### src/rtl/boot_loader_ctrl.sv
// Boot loader: parses a length header from a byte stream, packs payload bytes
// big-endian into words, writes them to instruction memory, then verifies an 8-bit additive trailer.
module boot_loader_ctrl #(
  parameter int DATAW_IN  = 8,
  parameter int DATAW_OUT = 32,
  parameter int ADDR_W    = 14,
  parameter int BASE_ADDR = 0
) (
  input  logic                 clk,
  input  logic                 rst,
  input  logic                 start,
  input  logic                 rx_valid,
  input  logic [DATAW_IN-1:0]  rx_data,
  output logic                 rx_ready,
  output logic                 mem_we,
  output logic [ADDR_W-1:0]    mem_addr,
  output logic [DATAW_OUT-1:0] mem_wdata,
  input  logic                 mem_ready,
  output logic                 busy,
  output logic                 done,
  output logic                 err,
  output logic [1:0]           err_code,
  output logic [ADDR_W:0]      words_written
);

  localparam int BPW       = DATAW_OUT / DATAW_IN;
  localparam int HDR_BYTES = 4;
  localparam int HDR_W     = HDR_BYTES * DATAW_IN;
  localparam int MAXB      = (BPW > HDR_BYTES) ? BPW : HDR_BYTES;
  localparam int IDX_W     = $clog2(MAXB);

  localparam logic [IDX_W-1:0] HDR_LAST  = IDX_W'(HDR_BYTES - 1);
  localparam logic [IDX_W-1:0] WORD_LAST = IDX_W'(BPW - 1);
  localparam logic [HDR_W:0]   LEN_MAX   = (HDR_W+1)'(1) << ADDR_W;

  localparam logic [1:0] EC_NONE = 2'd0;
  localparam logic [1:0] EC_OVF  = 2'd1;
  localparam logic [1:0] EC_CSUM = 2'd2;

  typedef enum logic [2:0] {
    S_IDLE, S_HDR, S_PAY, S_WR, S_CSUM, S_DONE, S_ERR
  } state_t;

  state_t state, state_n;

  logic [HDR_W-DATAW_IN-1:0] hdr_sh;
  logic [IDX_W-1:0]          byte_idx;
  logic [ADDR_W:0]           len_q;
  logic [DATAW_IN-1:0]       acc;

  logic              byte_xfer, wr_xfer, hdr_last, word_last;
  logic              len_zero, len_ovf, restart;
  logic [HDR_W-1:0]  n_full;
  logic [ADDR_W:0]   ww_inc;

  always_comb begin
    rx_ready = (state == S_HDR) || (state == S_PAY) || (state == S_CSUM);
    mem_we   = (state == S_WR);
    busy     = rx_ready || mem_we;
  end

  assign byte_xfer = rx_valid && rx_ready;
  assign wr_xfer   = mem_we && mem_ready;
  assign hdr_last  = (byte_idx == HDR_LAST);
  assign word_last = (byte_idx == WORD_LAST);
  assign n_full    = {hdr_sh, rx_data};
  assign len_zero  = (n_full == '0);
  assign len_ovf   = ({1'b0, n_full} > LEN_MAX);
  assign ww_inc    = words_written + (ADDR_W+1)'(1);
  assign restart   = start && ((state == S_IDLE) || (state == S_DONE) || (state == S_ERR));

  always_ff @(posedge clk or negedge rst) begin
    if (!rst) state <= S_IDLE;
    else      state <= state_n;
  end

  always_comb begin
    state_n = state;
    case (state)
      S_IDLE, S_DONE, S_ERR: if (start) state_n = S_HDR;
      S_HDR: begin
        if (byte_xfer && hdr_last) begin
          if (len_zero)     state_n = S_CSUM;
          else if (len_ovf) state_n = S_ERR;
          else              state_n = S_PAY;
        end
      end
      S_PAY:  if (byte_xfer && word_last) state_n = S_WR;
      S_WR:   if (wr_xfer) state_n = (ww_inc == len_q) ? S_CSUM : S_PAY;
      S_CSUM: if (byte_xfer) state_n = (rx_data == acc) ? S_DONE : S_ERR;
      default: state_n = S_IDLE;
    endcase
  end

  always_ff @(posedge clk or negedge rst) begin
    if (!rst) begin
      hdr_sh        <= '0;
      byte_idx      <= '0;
      len_q         <= '0;
      acc           <= '0;
      mem_wdata     <= '0;
      mem_addr      <= '0;
      words_written <= '0;
      done          <= 1'b0;
      err           <= 1'b0;
      err_code      <= EC_NONE;
    end else if (restart) begin
      hdr_sh        <= '0;
      byte_idx      <= '0;
      len_q         <= '0;
      acc           <= '0;
      mem_wdata     <= '0;
      mem_addr      <= ADDR_W'(BASE_ADDR);
      words_written <= '0;
      done          <= 1'b0;
      err           <= 1'b0;
      err_code      <= EC_NONE;
    end else begin
      case (state)
        S_HDR: if (byte_xfer) begin
          hdr_sh   <= n_full[HDR_W-DATAW_IN-1:0];
          byte_idx <= hdr_last ? '0 : byte_idx + IDX_W'(1);
          if (hdr_last) begin
            len_q <= n_full[ADDR_W:0];
            if (!len_zero && len_ovf) begin
              err      <= 1'b1;
              err_code <= EC_OVF;
            end
          end
        end
        S_PAY: if (byte_xfer) begin
          // first byte of a word ends up in the MSB after BPW shifts
          mem_wdata <= (mem_wdata << DATAW_IN) | DATAW_OUT'(rx_data);
          acc       <= acc + rx_data;
          byte_idx  <= word_last ? '0 : byte_idx + IDX_W'(1);
        end
        S_WR: if (wr_xfer) begin
          words_written <= ww_inc;
          mem_addr      <= mem_addr + ADDR_W'(1);
        end
        S_CSUM: if (byte_xfer) begin
          if (rx_data == acc) begin
            done <= 1'b1;
          end else begin
            err      <= 1'b1;
            err_code <= EC_CSUM;
          end
        end
        default: ;
      endcase
    end
  end

  a_wr_stable: assert property (@(posedge clk) disable iff (!rst)
    (mem_we && !mem_ready) |=> (mem_we && $stable(mem_addr) && $stable(mem_wdata)));
  a_no_overlap: assert property (@(posedge clk) disable iff (!rst) !(mem_we && rx_ready));

endmodule

### config.mk
export PLATFORM = asap7
export DESIGN_NAME = boot_loader_ctrl
export DESIGN_NICKNAME = d
export VERILOG_FILES = /design/src/rtl/boot_loader_ctrl.sv
export SDC_FILE = /design/constraint.sdc
export NUM_CORES = 1
export LEC_CHECK = 0
export BUFFER_PORTS_ARGS = -buffer_cell BUFx2_ASAP7_75t_R
export CAP_MARGIN = 25
export CORE_AREA = 1.2 1.2 21.1 21.3
export CORNER = TC
export DETAILED_ROUTE_END_ITERATION = 12
export DIE_AREA = 0 0 22.3 22.5
export PLACE_DENSITY_LB_ADDON = 0.08
export SKIP_CTS_REPAIR_TIMING = 1
export SYNTH_ARGS = -nofsm -noshare
export SYNTH_HDL_FRONTEND = slang
export SYNTH_SLANG_ARGS = --single-unit
### constraint.sdc
# times in ps, capacitances in fF
create_clock -name clk -period 370 [get_ports clk]
set_input_delay 37 -clock clk [delete_from_list [all_inputs] [get_ports clk]]
set_output_delay 37 -clock clk [all_outputs]
set_load 2 [all_outputs]
==> results of run 1 <==
-- power by group through the flow --
stage / logic (W) / clock network [W] / registers (W)
final: 0.00104 / 0.000411 / 0.000580
after global routing: 0.00110 / 0.000435 / 0.000589
after CTS: 0.00104 / 0.000420 / 0.000581
after detailed placement: 0.00104 / 0 / 0.000587
after global placement: 0.00104 / 0 / 0.000588
after floorplan: 0.000835 / 0 / 0.000573
-- cell families (layout without fill, tap and decap cells) --
logic type	count (synthesis)	count (layout)	share of synthesized area, %
AO/OA/AOI/OAI	209	209	23.1
AND/OR/NAND/NOR	163	163	16.0
buffers and inverters	144	272	7.90
flip-flops	117	117	45.4
XOR/XNOR	37	37	6.08
adder cells (fa/ha/maj)	8	8	1.37
other	1	117	0.0448
-- layer usage --
layer  global-route usage [%]  vias up  share of wire, %  routed length (um)
M1                          -     2656                 -                   -
M2                       14.6     4194                46                1150
M3                       11.6      223                47                1200
M4                       2.00       55               4.6                 115
M5                       1.72        0               2.3                  57
M6                          0        0                 0                   0
M7                          0        -                 0                   0
-- cell usage in the layout (no fill, tap or decap), types with 2 or more instances in the layout --
cell,n
OA211x2,6
AO22x1,10
NAND3x1,3
AO211x2,3
AND3x1,33
AO31x2,2
AND2x2,16
OAI21x1,35
BUFx6f,8
OR2x2,10
OR5x1,9
MAJx2,4
INVx1,101
OR3x1,35
TIEHIx1,117
BUFx10,18
BUFx8,2
AND4x1,6
NOR2x1,10
XOR2x2,18
AO32x1,6
OAI22x1,8
OA21x2,57
FAx1,4
DFFASRHQNx1,117
AND5x1,3
BUFx3,34
OR4x1,15
BUFx2,98
AO21x1,72
AOI21x1,5
INVx3,5
NAND2x1,14
INVx5,3
NOR3x1,7
XNOR2x2,19
-- per-stage QoR --
stage                     cell area [um^2]  util, %  total power [W]
final                                  120     30.7          0.00203
after global routing                   120     30.7          0.00212
after CTS                              119     30.4          0.00205
after detailed placement               114     29.1          0.00163
after global placement                 114     29.1          0.00163
after floorplan                        103        -          0.00141
-- worst min-delay path, stage by stage --
cell,delay [ps]
BUFx2,13
BUFx2,16
BUFx3,20
BUFx6f,37
-- cell type report --
class / count / area [um^2] / share of cell area [%]
multi-input cells: 417 / 45.6 / 38.0
tie cells: 117 / 5.12 / 4.26
repair buffers: 139 / 11.3 / 9.45
flip-flops and latches: 117 / 44.4 / 37.0
clock buffers: 22 / 4.07 / 3.39
clock inverters: 10 / 0.875 / 0.729
inverters: 101 / 4.42 / 3.68
well taps: 146 / 4.26 / 3.55
-- worst paths after layout --
check / slack, ps / from / endpoint / cells past startpoint
hold / removal: 4 / rst / mem_addr[3] / 4
min in group clk: 6 / mem_ready / words_written[3] / 3
hold reg to reg: 56 / hdr_sh[18] / hdr_sh[18] / 1
setup / recovery: 7 / acc[0] / acc[6] / 12
setup reg to reg: 7 / acc[0] / acc[6] / 12
max in group asynchronous: 306 / rst / hdr_sh[0] / 4
-- flip-flops by register name, indices dropped and copies added (netlist names), 3 cells and up --
signal         cells
mem_wdata         32
hdr_sh            24
len_q             15
words_written     15
mem_addr          14
acc                8
state              3
-- Yosys cell counts --
library cell    n  share of area (%)
AND2x2         16                1.4
AND3x1         34                3.0
AND4x1          6               0.63
AND5x1          3               0.36
AO211x2         3               0.72
AO21x1         73                6.5
AO22x1         10                1.3
AO31x2          2               0.48
AO32x1          6               0.72
AOI211x1        1               0.18
AOI21x1         5               0.60
AOI22x1         1               0.15
BUFx2          40                3.0
BUFx3           1              0.090
BUFx6f          2               0.30
DFFASRHQNx1   117                 45
FAx1            4               0.84
INVx1         101                4.5
MAJx2           4               0.54
NAND2x1        14                1.3
NAND3x1         3               0.49
NOR2x1         10               0.90
NOR3x1          7                1.1
OA211x2         6               0.72
OA21x2         57                6.0
OA22x2          1               0.15
OA31x2          1               0.22
OAI21x1        35                4.2
OAI22x1         8                1.2
OR2x2          10               0.90
OR3x1          35                3.1
OR3x2           1               0.10
OR4x1          15                1.6
OR5x1           9                1.1
TIEHIx1         1              0.045
XNOR2x2        19                3.1
XOR2x2         18                3.0
==> results.json, run 1 <==
{
  "skew_ps": 5.76,
  "setup_viol": 0,
  "fin_cells": 1069,
  "pwr-share-seq_pct": 28.6,
  "power.share.clock_pct": 20.2,
  "gp_congestion": 0.541,
  "switching_power_w": 0.000789,
  "numPortBuffers": 80,
  "status": "finished, final reports clean",
  "wl_per_cell_um": 2.36,
  "insertedDiodeCount": 0,
  "root_buffer": "BUFx4",
  "dieWidth_um": 22.3,
  "grtUsageTotal_pct": 6.12,
  "final_nets": 927,
  "worst-endpoint-required_ps": 435,
  "dp_cells": 1019,
  "critPathSlowestCell": "DFFASRHQNx1",
  "dpl.hpwl_um": 1790,
  "grt_max_degree": 59,
  "layout-drive-gt1-share_pct": 33.7,
  "tightest_slew_ps": 141,
  "initial_core_util_pct": 25.0,
  "slew_violations": 0,
  "worst_path_most_repeated_cell": "FAx1",
  "start_kind": "register",
  "fin_crit_ps": 363,
  "ioPinCount": 81,
  "switching_share_pct": 38.9,
  "vias": 7128,
  "clk_pin_slew_worst_paths_ps": 15,
  "rsz0062_at_grt": "true",
  "grt_pass1_vias": 6470,
  "cts_buffer_depth": 2,
  "fin_hold_ws_ps": 3.57,
  "min_period_over_period_pct": 98.1,
  "syn_to_final_growth_pct": 22.9,
  "maxSlewHeadroom_pct": 55.8,
  "drc": 0,
  "fillers": 1930,
  "yosysWarnings": 1,
  "routed_via_density": 6.67,
  "htreeDepth": 4,
  "yosysSeqAreaShare_pct": 45.4,
  "hold_viol": 0,
  "core_area_um2": 391,
  "crit_type": "register to register",
  "pre_cts_ws_ps": 6.48,
  "tns_ps": 0,
  "p_comb_share_pct": 51.2,
  "die_h_um": 22.5,
  "cp_slowest_stage_delay_ps": 61,
  "clkLatencyLatePin_ps": 86,
  "endpoint_kind": "register",
  "syn_inst": 679,
  "wl_um": 2520,
  "max_freq_ghz": 2.75,
  "dr.pass1.iters": 4,
  "ant_nets": 0,
  "crit_chain": "INVx1 -> NAND2x1 -> MAJx2 -> AO21x1 -> OAI21x1 -> FAx1 -> FAx1 -> INVx1 -> FAx1 -> XNOR2x2 -> OAI21x1 -> OA21x2",
  "cts.sinks": 117,
  "synthesis.area_um2": 97.6,
  "avgSynthCellArea_um2": 0.144,
  "num_rows": 73,
  "cp.arrival_ps": 428,
  "hold_path_class": "input port to asynchronous set/reset pin",
  "overflow": 0,
  "irDropWorstVdd_v": 0.00357,
  "internal_power_w": 0.00124,
  "cts_tree": "built",
  "drt_iter0_markers": 157,
  "numCtsBuffers": 17,
  "synth_cell_type_count": 37,
  "grt_pass1_wl_um": 3810,
  "layout_setup_ws_ps": 6.98,
  "cellLeakagePower_nw": 88.1,
  "cp_max_fo": 2,
  "die-area_um2": 502,
  "maxCapViolations": 0,
  "ys_seq_elements": 117,
  "critical-path-top-delay-family": "adder cells",
  "power_density_mw_per_mm2": 16900,
  "cp_num_buf_inv": 2
}
Note: power is estimated with default switching activity, not from simulation.
==> run 2, diff against run 1 <==
CTS_BUF_LIST = BUFx4_ASAP7_75t_R BUFx8_ASAP7_75t_R   (was not set)
==> results.json, run 2 (same netlist as run 1, synthesis figures left out) <==
{
  "final_area_um2": 119,
  "routed_via_density": 6.68,
  "insertedDiodeCount": 0,
  "fin_crit_ps": 363,
  "setup_viol": 0,
  "cp_max_fo": 2,
  "wl_per_cell_um": 2.36,
  "hold_path_class": "input port to register",
  "wl_um": 2510,
  "numCtsBuffers": 17,
  "root_buffer": "BUFx4",
  "clk_pin_slew_worst_paths_ps": 16,
  "cp.arrival_ps": 424,
  "switching_share_pct": 39.6,
  "internal_power_w": 0.00119,
  "min_period_over_period_pct": 98.2,
  "grt_max_degree": 59,
  "cts_tree": "built",
  "rsz0062_at_grt": "true",
  "htreeDepth": 4,
  "hold-path-endpoint": "len_q[2]",
  "endpoint_kind": "register",
  "ant_nets": 0,
  "hold_viol": 0,
  "power.share.clock_pct": 18.2,
  "r2r-end": "acc[7]",
  "grtUsageTotal_pct": 6.09,
  "skew_ps": 4.97,
  "ioPinCount": 81,
  "layout_setup_ws_ps": 6.77,
  "slew_violations": 0,
  "vias": 7109,
  "clkLatencyLatePin_ps": 80,
  "top_regs": "mem_wdata x32, hdr_sh x24",
  "dr.pass1.iters": 4,
  "pwr-share-seq_pct": 29.3,
  "numPortBuffers": 80,
  "pre_cts_ws_ps": 6.48,
  "initial_core_util_pct": 25.0,
  "layout_common_cells": "DFFASRHQNx1 (117), TIEHIx1 (117), INVx1 (101)",
  "hold_start": "rx_data[2]",
  "fin_util_pct": 30.5,
  "layout-drive-gt1-share_pct": 33.2,
  "die_h_um": 22.5,
  "finalPower_w": 0.00197,
  "overflow": 0,
  "dpl-instance-area_um2": 114,
  "gp_congestion": 0.541,
  "worst-endpoint-required_ps": 431,
  "cts.sinks": 117,
  "p_comb_share_pct": 52.5,
  "cellLeakagePower_nw": 86.4,
  "ff2ff_setup_slack_ps": 7,
  "dieWidth_um": 22.3,
  "irDropWorstVdd_v": 0.00333,
  "grt_pass1_vias": 6462,
  "core_area_um2": 391,
  "worst_r2r_path_depth": 12,
  "syn_to_final_growth_pct": 21.9,
  "dpl.hpwl_um": 1790,
  "switching_power_w": 0.000782,
  "maxCapViolations": 0,
  "crit_type": "register to register",
  "cts_buffer_depth": 2,
  "r2r-start": "acc[0]",
  "hold_depth": 3,
  "largest_register_ffs": 32,
  "status": "finished, final reports clean",
  "final_nets": 922,
  "largest_register": "mem_wdata",
  "num_rows": 73,
  "power_density_mw_per_mm2": 16600,
  "fin_hold_ws_ps": 7.64,
  "tightest_slew_ps": 143,
  "drc": 0,
  "die-area_um2": 502,
  "maxSlewHeadroom_pct": 55.2,
  "max_freq_ghz": 2.75,
  "drt_iter0_markers": 162,
  "grt_pass1_wl_um": 3810,
  "start_kind": "register"
}
-- run 2: through the flow --
| stage | instances | TNS [ps] |
|---|---|---|
| global placement | 1019 | 0 |
| floorplan | 795 | 0 |
| finish | 1064 | 0 |
| CTS | 1051 | 0 |
| detailed placement | 1019 | 0 |
| global route | 1064 | -15.7 |
-- run 2: cell type report --
type | instances | area, um^2
Fill cell | 1926 | 272
Multi-Input combinational cell | 417 | 45.5
Sequential cell | 117 | 44.4
Timing Repair Buffer | 134 | 10.9
Tie cell | 117 | 5.12
Inverter | 101 | 4.42
Tap cell | 146 | 4.26
Clock buffer | 21 | 3.46
Clock inverter | 11 | 0.933
-- run 2: per-layer routing --
metal	vias to the layer above	wire length, um	global-route usage (%)
M1	2646	-	-
M2	4187	1150	14.6
M3	230	1190	11.6
M4	46	116	1.97
M5	0	56	1.58
M6	0	0	0
M7	-	0	0
-- run 2: worst max path at each step --
stage / startpoint / to / slack, ps / cells past startpoint
CTS: acc[0] / acc[7] / 0.8 / 12
detailed placement: acc[0] / acc[7] / 6 / 12
finish: acc[0] / acc[7] / 7 / 12
global placement: acc[0] / acc[7] / 7 / 12
floorplan: acc[0] / acc[7] / 3 / 12
global route: acc[0] / acc[7] / -8 / 12
-- run 2: critical path: stages, from the launching register on --
cell         delay, ps
DFFASRHQNx1         61
INVx1               18
NAND2x1             14
MAJx2               28
AO21x1              25
OAI21x1             11
FAx1                26
FAx1                33
MAJx2               32
MAJx2               23
XNOR2x2             36
OAI21x1             12
OA21x2              24
-- run 2: power groups by stage --
stage	sequential, W	combinational (W)	clock (W)
finish	0.000579	0.00104	0.000359
global placement	0.000588	0.00104	0
detailed placement	0.000587	0.00104	0
global route	0.000588	0.00109	0.000381
CTS	0.000581	0.00104	0.000367
floorplan	0.000573	0.000835	0
==> run 3, diff against run 2 <==
REMOVE_ABC_BUFFERS = 1   (was not set)
==> results.json, run 3 (same netlist as run 1, synthesis figures left out) <==
{
  "grtUsageTotal_pct": 6.17,
  "syn_to_final_growth_pct": 21.7,
  "vias": 7003,
  "gp_congestion": 0.533,
  "largest_register_ffs": 32,
  "maxCapViolations": 0,
  "hold_viol": 0,
  "ioPinCount": 81,
  "wl_m2_um": 1120,
  "skew_ps": 5.38,
  "initial_core_util_pct": 25.0,
  "wl_um": 2510,
  "clkLatencyLatePin_ps": 81,
  "setup_viol": 0,
  "root_buffer": "BUFx4",
  "core_area_um2": 391,
  "htreeDepth": 4,
  "start_kind": "register",
  "wl_m4_um": 98,
  "hold_path_class": "input port to register",
  "cellLeakagePower_nw": 85.6,
  "wl_per_cell_um": 2.36,
  "numPortBuffers": 80,
  "status": "finished, final reports clean",
  "top_regs": "mem_wdata x32, hdr_sh x24",
  "layout-drive-gt1-share_pct": 33.4,
  "routed_via_density": 6.57,
  "numCtsBuffers": 17,
  "min_period_over_period_pct": 98.3,
  "grt_max_degree": 41,
  "rsz0062_at_grt": "true",
  "worst-endpoint-required_ps": 431,
  "clk_pin_slew_worst_paths_ps": 17,
  "dr.pass1.iters": 4,
  "tns_ps": 0,
  "fin_crit_ps": 364,
  "grt_pass1_vias": 6520,
  "drc": 0,
  "fin_hold_ws_ps": 11.1,
  "endpoint_kind": "register",
  "final_nets": 924,
  "tightest_slew_ps": 163,
  "cp.arrival_ps": 424,
  "route.m3.wl_um": 1230,
  "die-area_um2": 502,
  "insertedDiodeCount": 0,
  "largest_register": "mem_wdata",
  "dieWidth_um": 22.3,
  "cts_buffer_depth": 2,
  "ant_nets": 0,
  "cts_tree": "built",
  "num_rows": 73,
  "layout_common_cells": "DFFASRHQNx1 (117), TIEHIx1 (117), INVx1 (101)",
  "fin_util_pct": 30.4,
  "power_density_mw_per_mm2": 16500,
  "slew_violations": 0,
  "drt_iter0_markers": 108,
  "cp_max_fo": 2,
  "dpl.hpwl_um": 1790,
  "crit_type": "register to register",
  "max_freq_ghz": 2.75,
  "irDropWorstVdd_v": 0.00371,
  "grt_pass1_wl_um": 3850,
  "die_h_um": 22.5,
  "overflow": 0,
  "cts.sinks": 117,
  "maxSlewHeadroom_pct": 49.2
}
-- run 3: worst max-delay path, cell delays in order, from the launching register on --
cell and delay (ps):
DFFASRHQNx1 61, INVx1 18, NAND2x1 14, MAJx2 28, AO21x1 25, OAI21x1 11
FAx1 25, FAx1 35, MAJx2 33, MAJx2 23, XNOR2x2 36, OAI21x1 12
OA21x2 23
-- run 3: stage by stage --
stage | instance area (um^2) | setup WS (ps) | power, W | instances
2_1_floorplan | 99.4 | -141 | 0.00137 | 752
3_3_place_gp | 113 | 6.95 | 0.00163 | 1020
3_5_place_dp | 113 | 6.45 | 0.00162 | 1020
4_1_cts | 118 | 0.518 | 0.00198 | 1052
5_1_grt | 119 | -11.7 | 0.00205 | 1066
6_report | 119 | 6.37 | 0.00196 | 1066
-- run 3: layer usage --
layer / GRT usage [%] / vias up / part of all wire [%]
M1: - / 2650 / -
M2: 14.4 / 4094 / 45
M3: 12.1 / 189 / 49
M4: 1.94 / 70 / 3.9
M5: 1.68 / 0 / 2.3
M6: 0 / 0 / 0
M7: 0 / - / 0
-- run 3: path summary, 6_finish.rpt --
| path | from | endpoint | slack, ps | cells after the start |
|---|---|---|---|---|
| worst max-delay path | acc[0] | acc[7] | 6 | 12 |
| worst min-delay path | start | mem_addr[11] | 11 | 4 |
| worst max register to register | acc[0] | acc[7] | 6 | 12 |
| worst min register to register | hdr_sh[23] | hdr_sh[23] | 55 | 1 |
| max in group asynchronous | rst | mem_addr[5] | 290 | 4 |
| min in group asynchronous | rst | hdr_sh[20] | 15 | 4 |
-- run 3: where the power goes --
part | internal [W] | switching [W]
Combinational | 0.000514 | 0.000521
Clock | 0.000195 | 0.000153
Sequential | 0.000483 | 0.0000917
-- run 3: area by class of cell --
| class | count | area [um^2] |
|---|---|---|
| inverter | 101 | 4.42 |
| tap | 146 | 4.26 |
| timing repair buffer | 136 | 10.8 |
| fill | 1914 | 272 |
| clock inverter | 9 | 0.642 |
| multi-input combinational | 417 | 45.5 |
| tie | 117 | 5.12 |
| clock buffer | 23 | 3.66 |
| sequential | 117 | 44.4 |
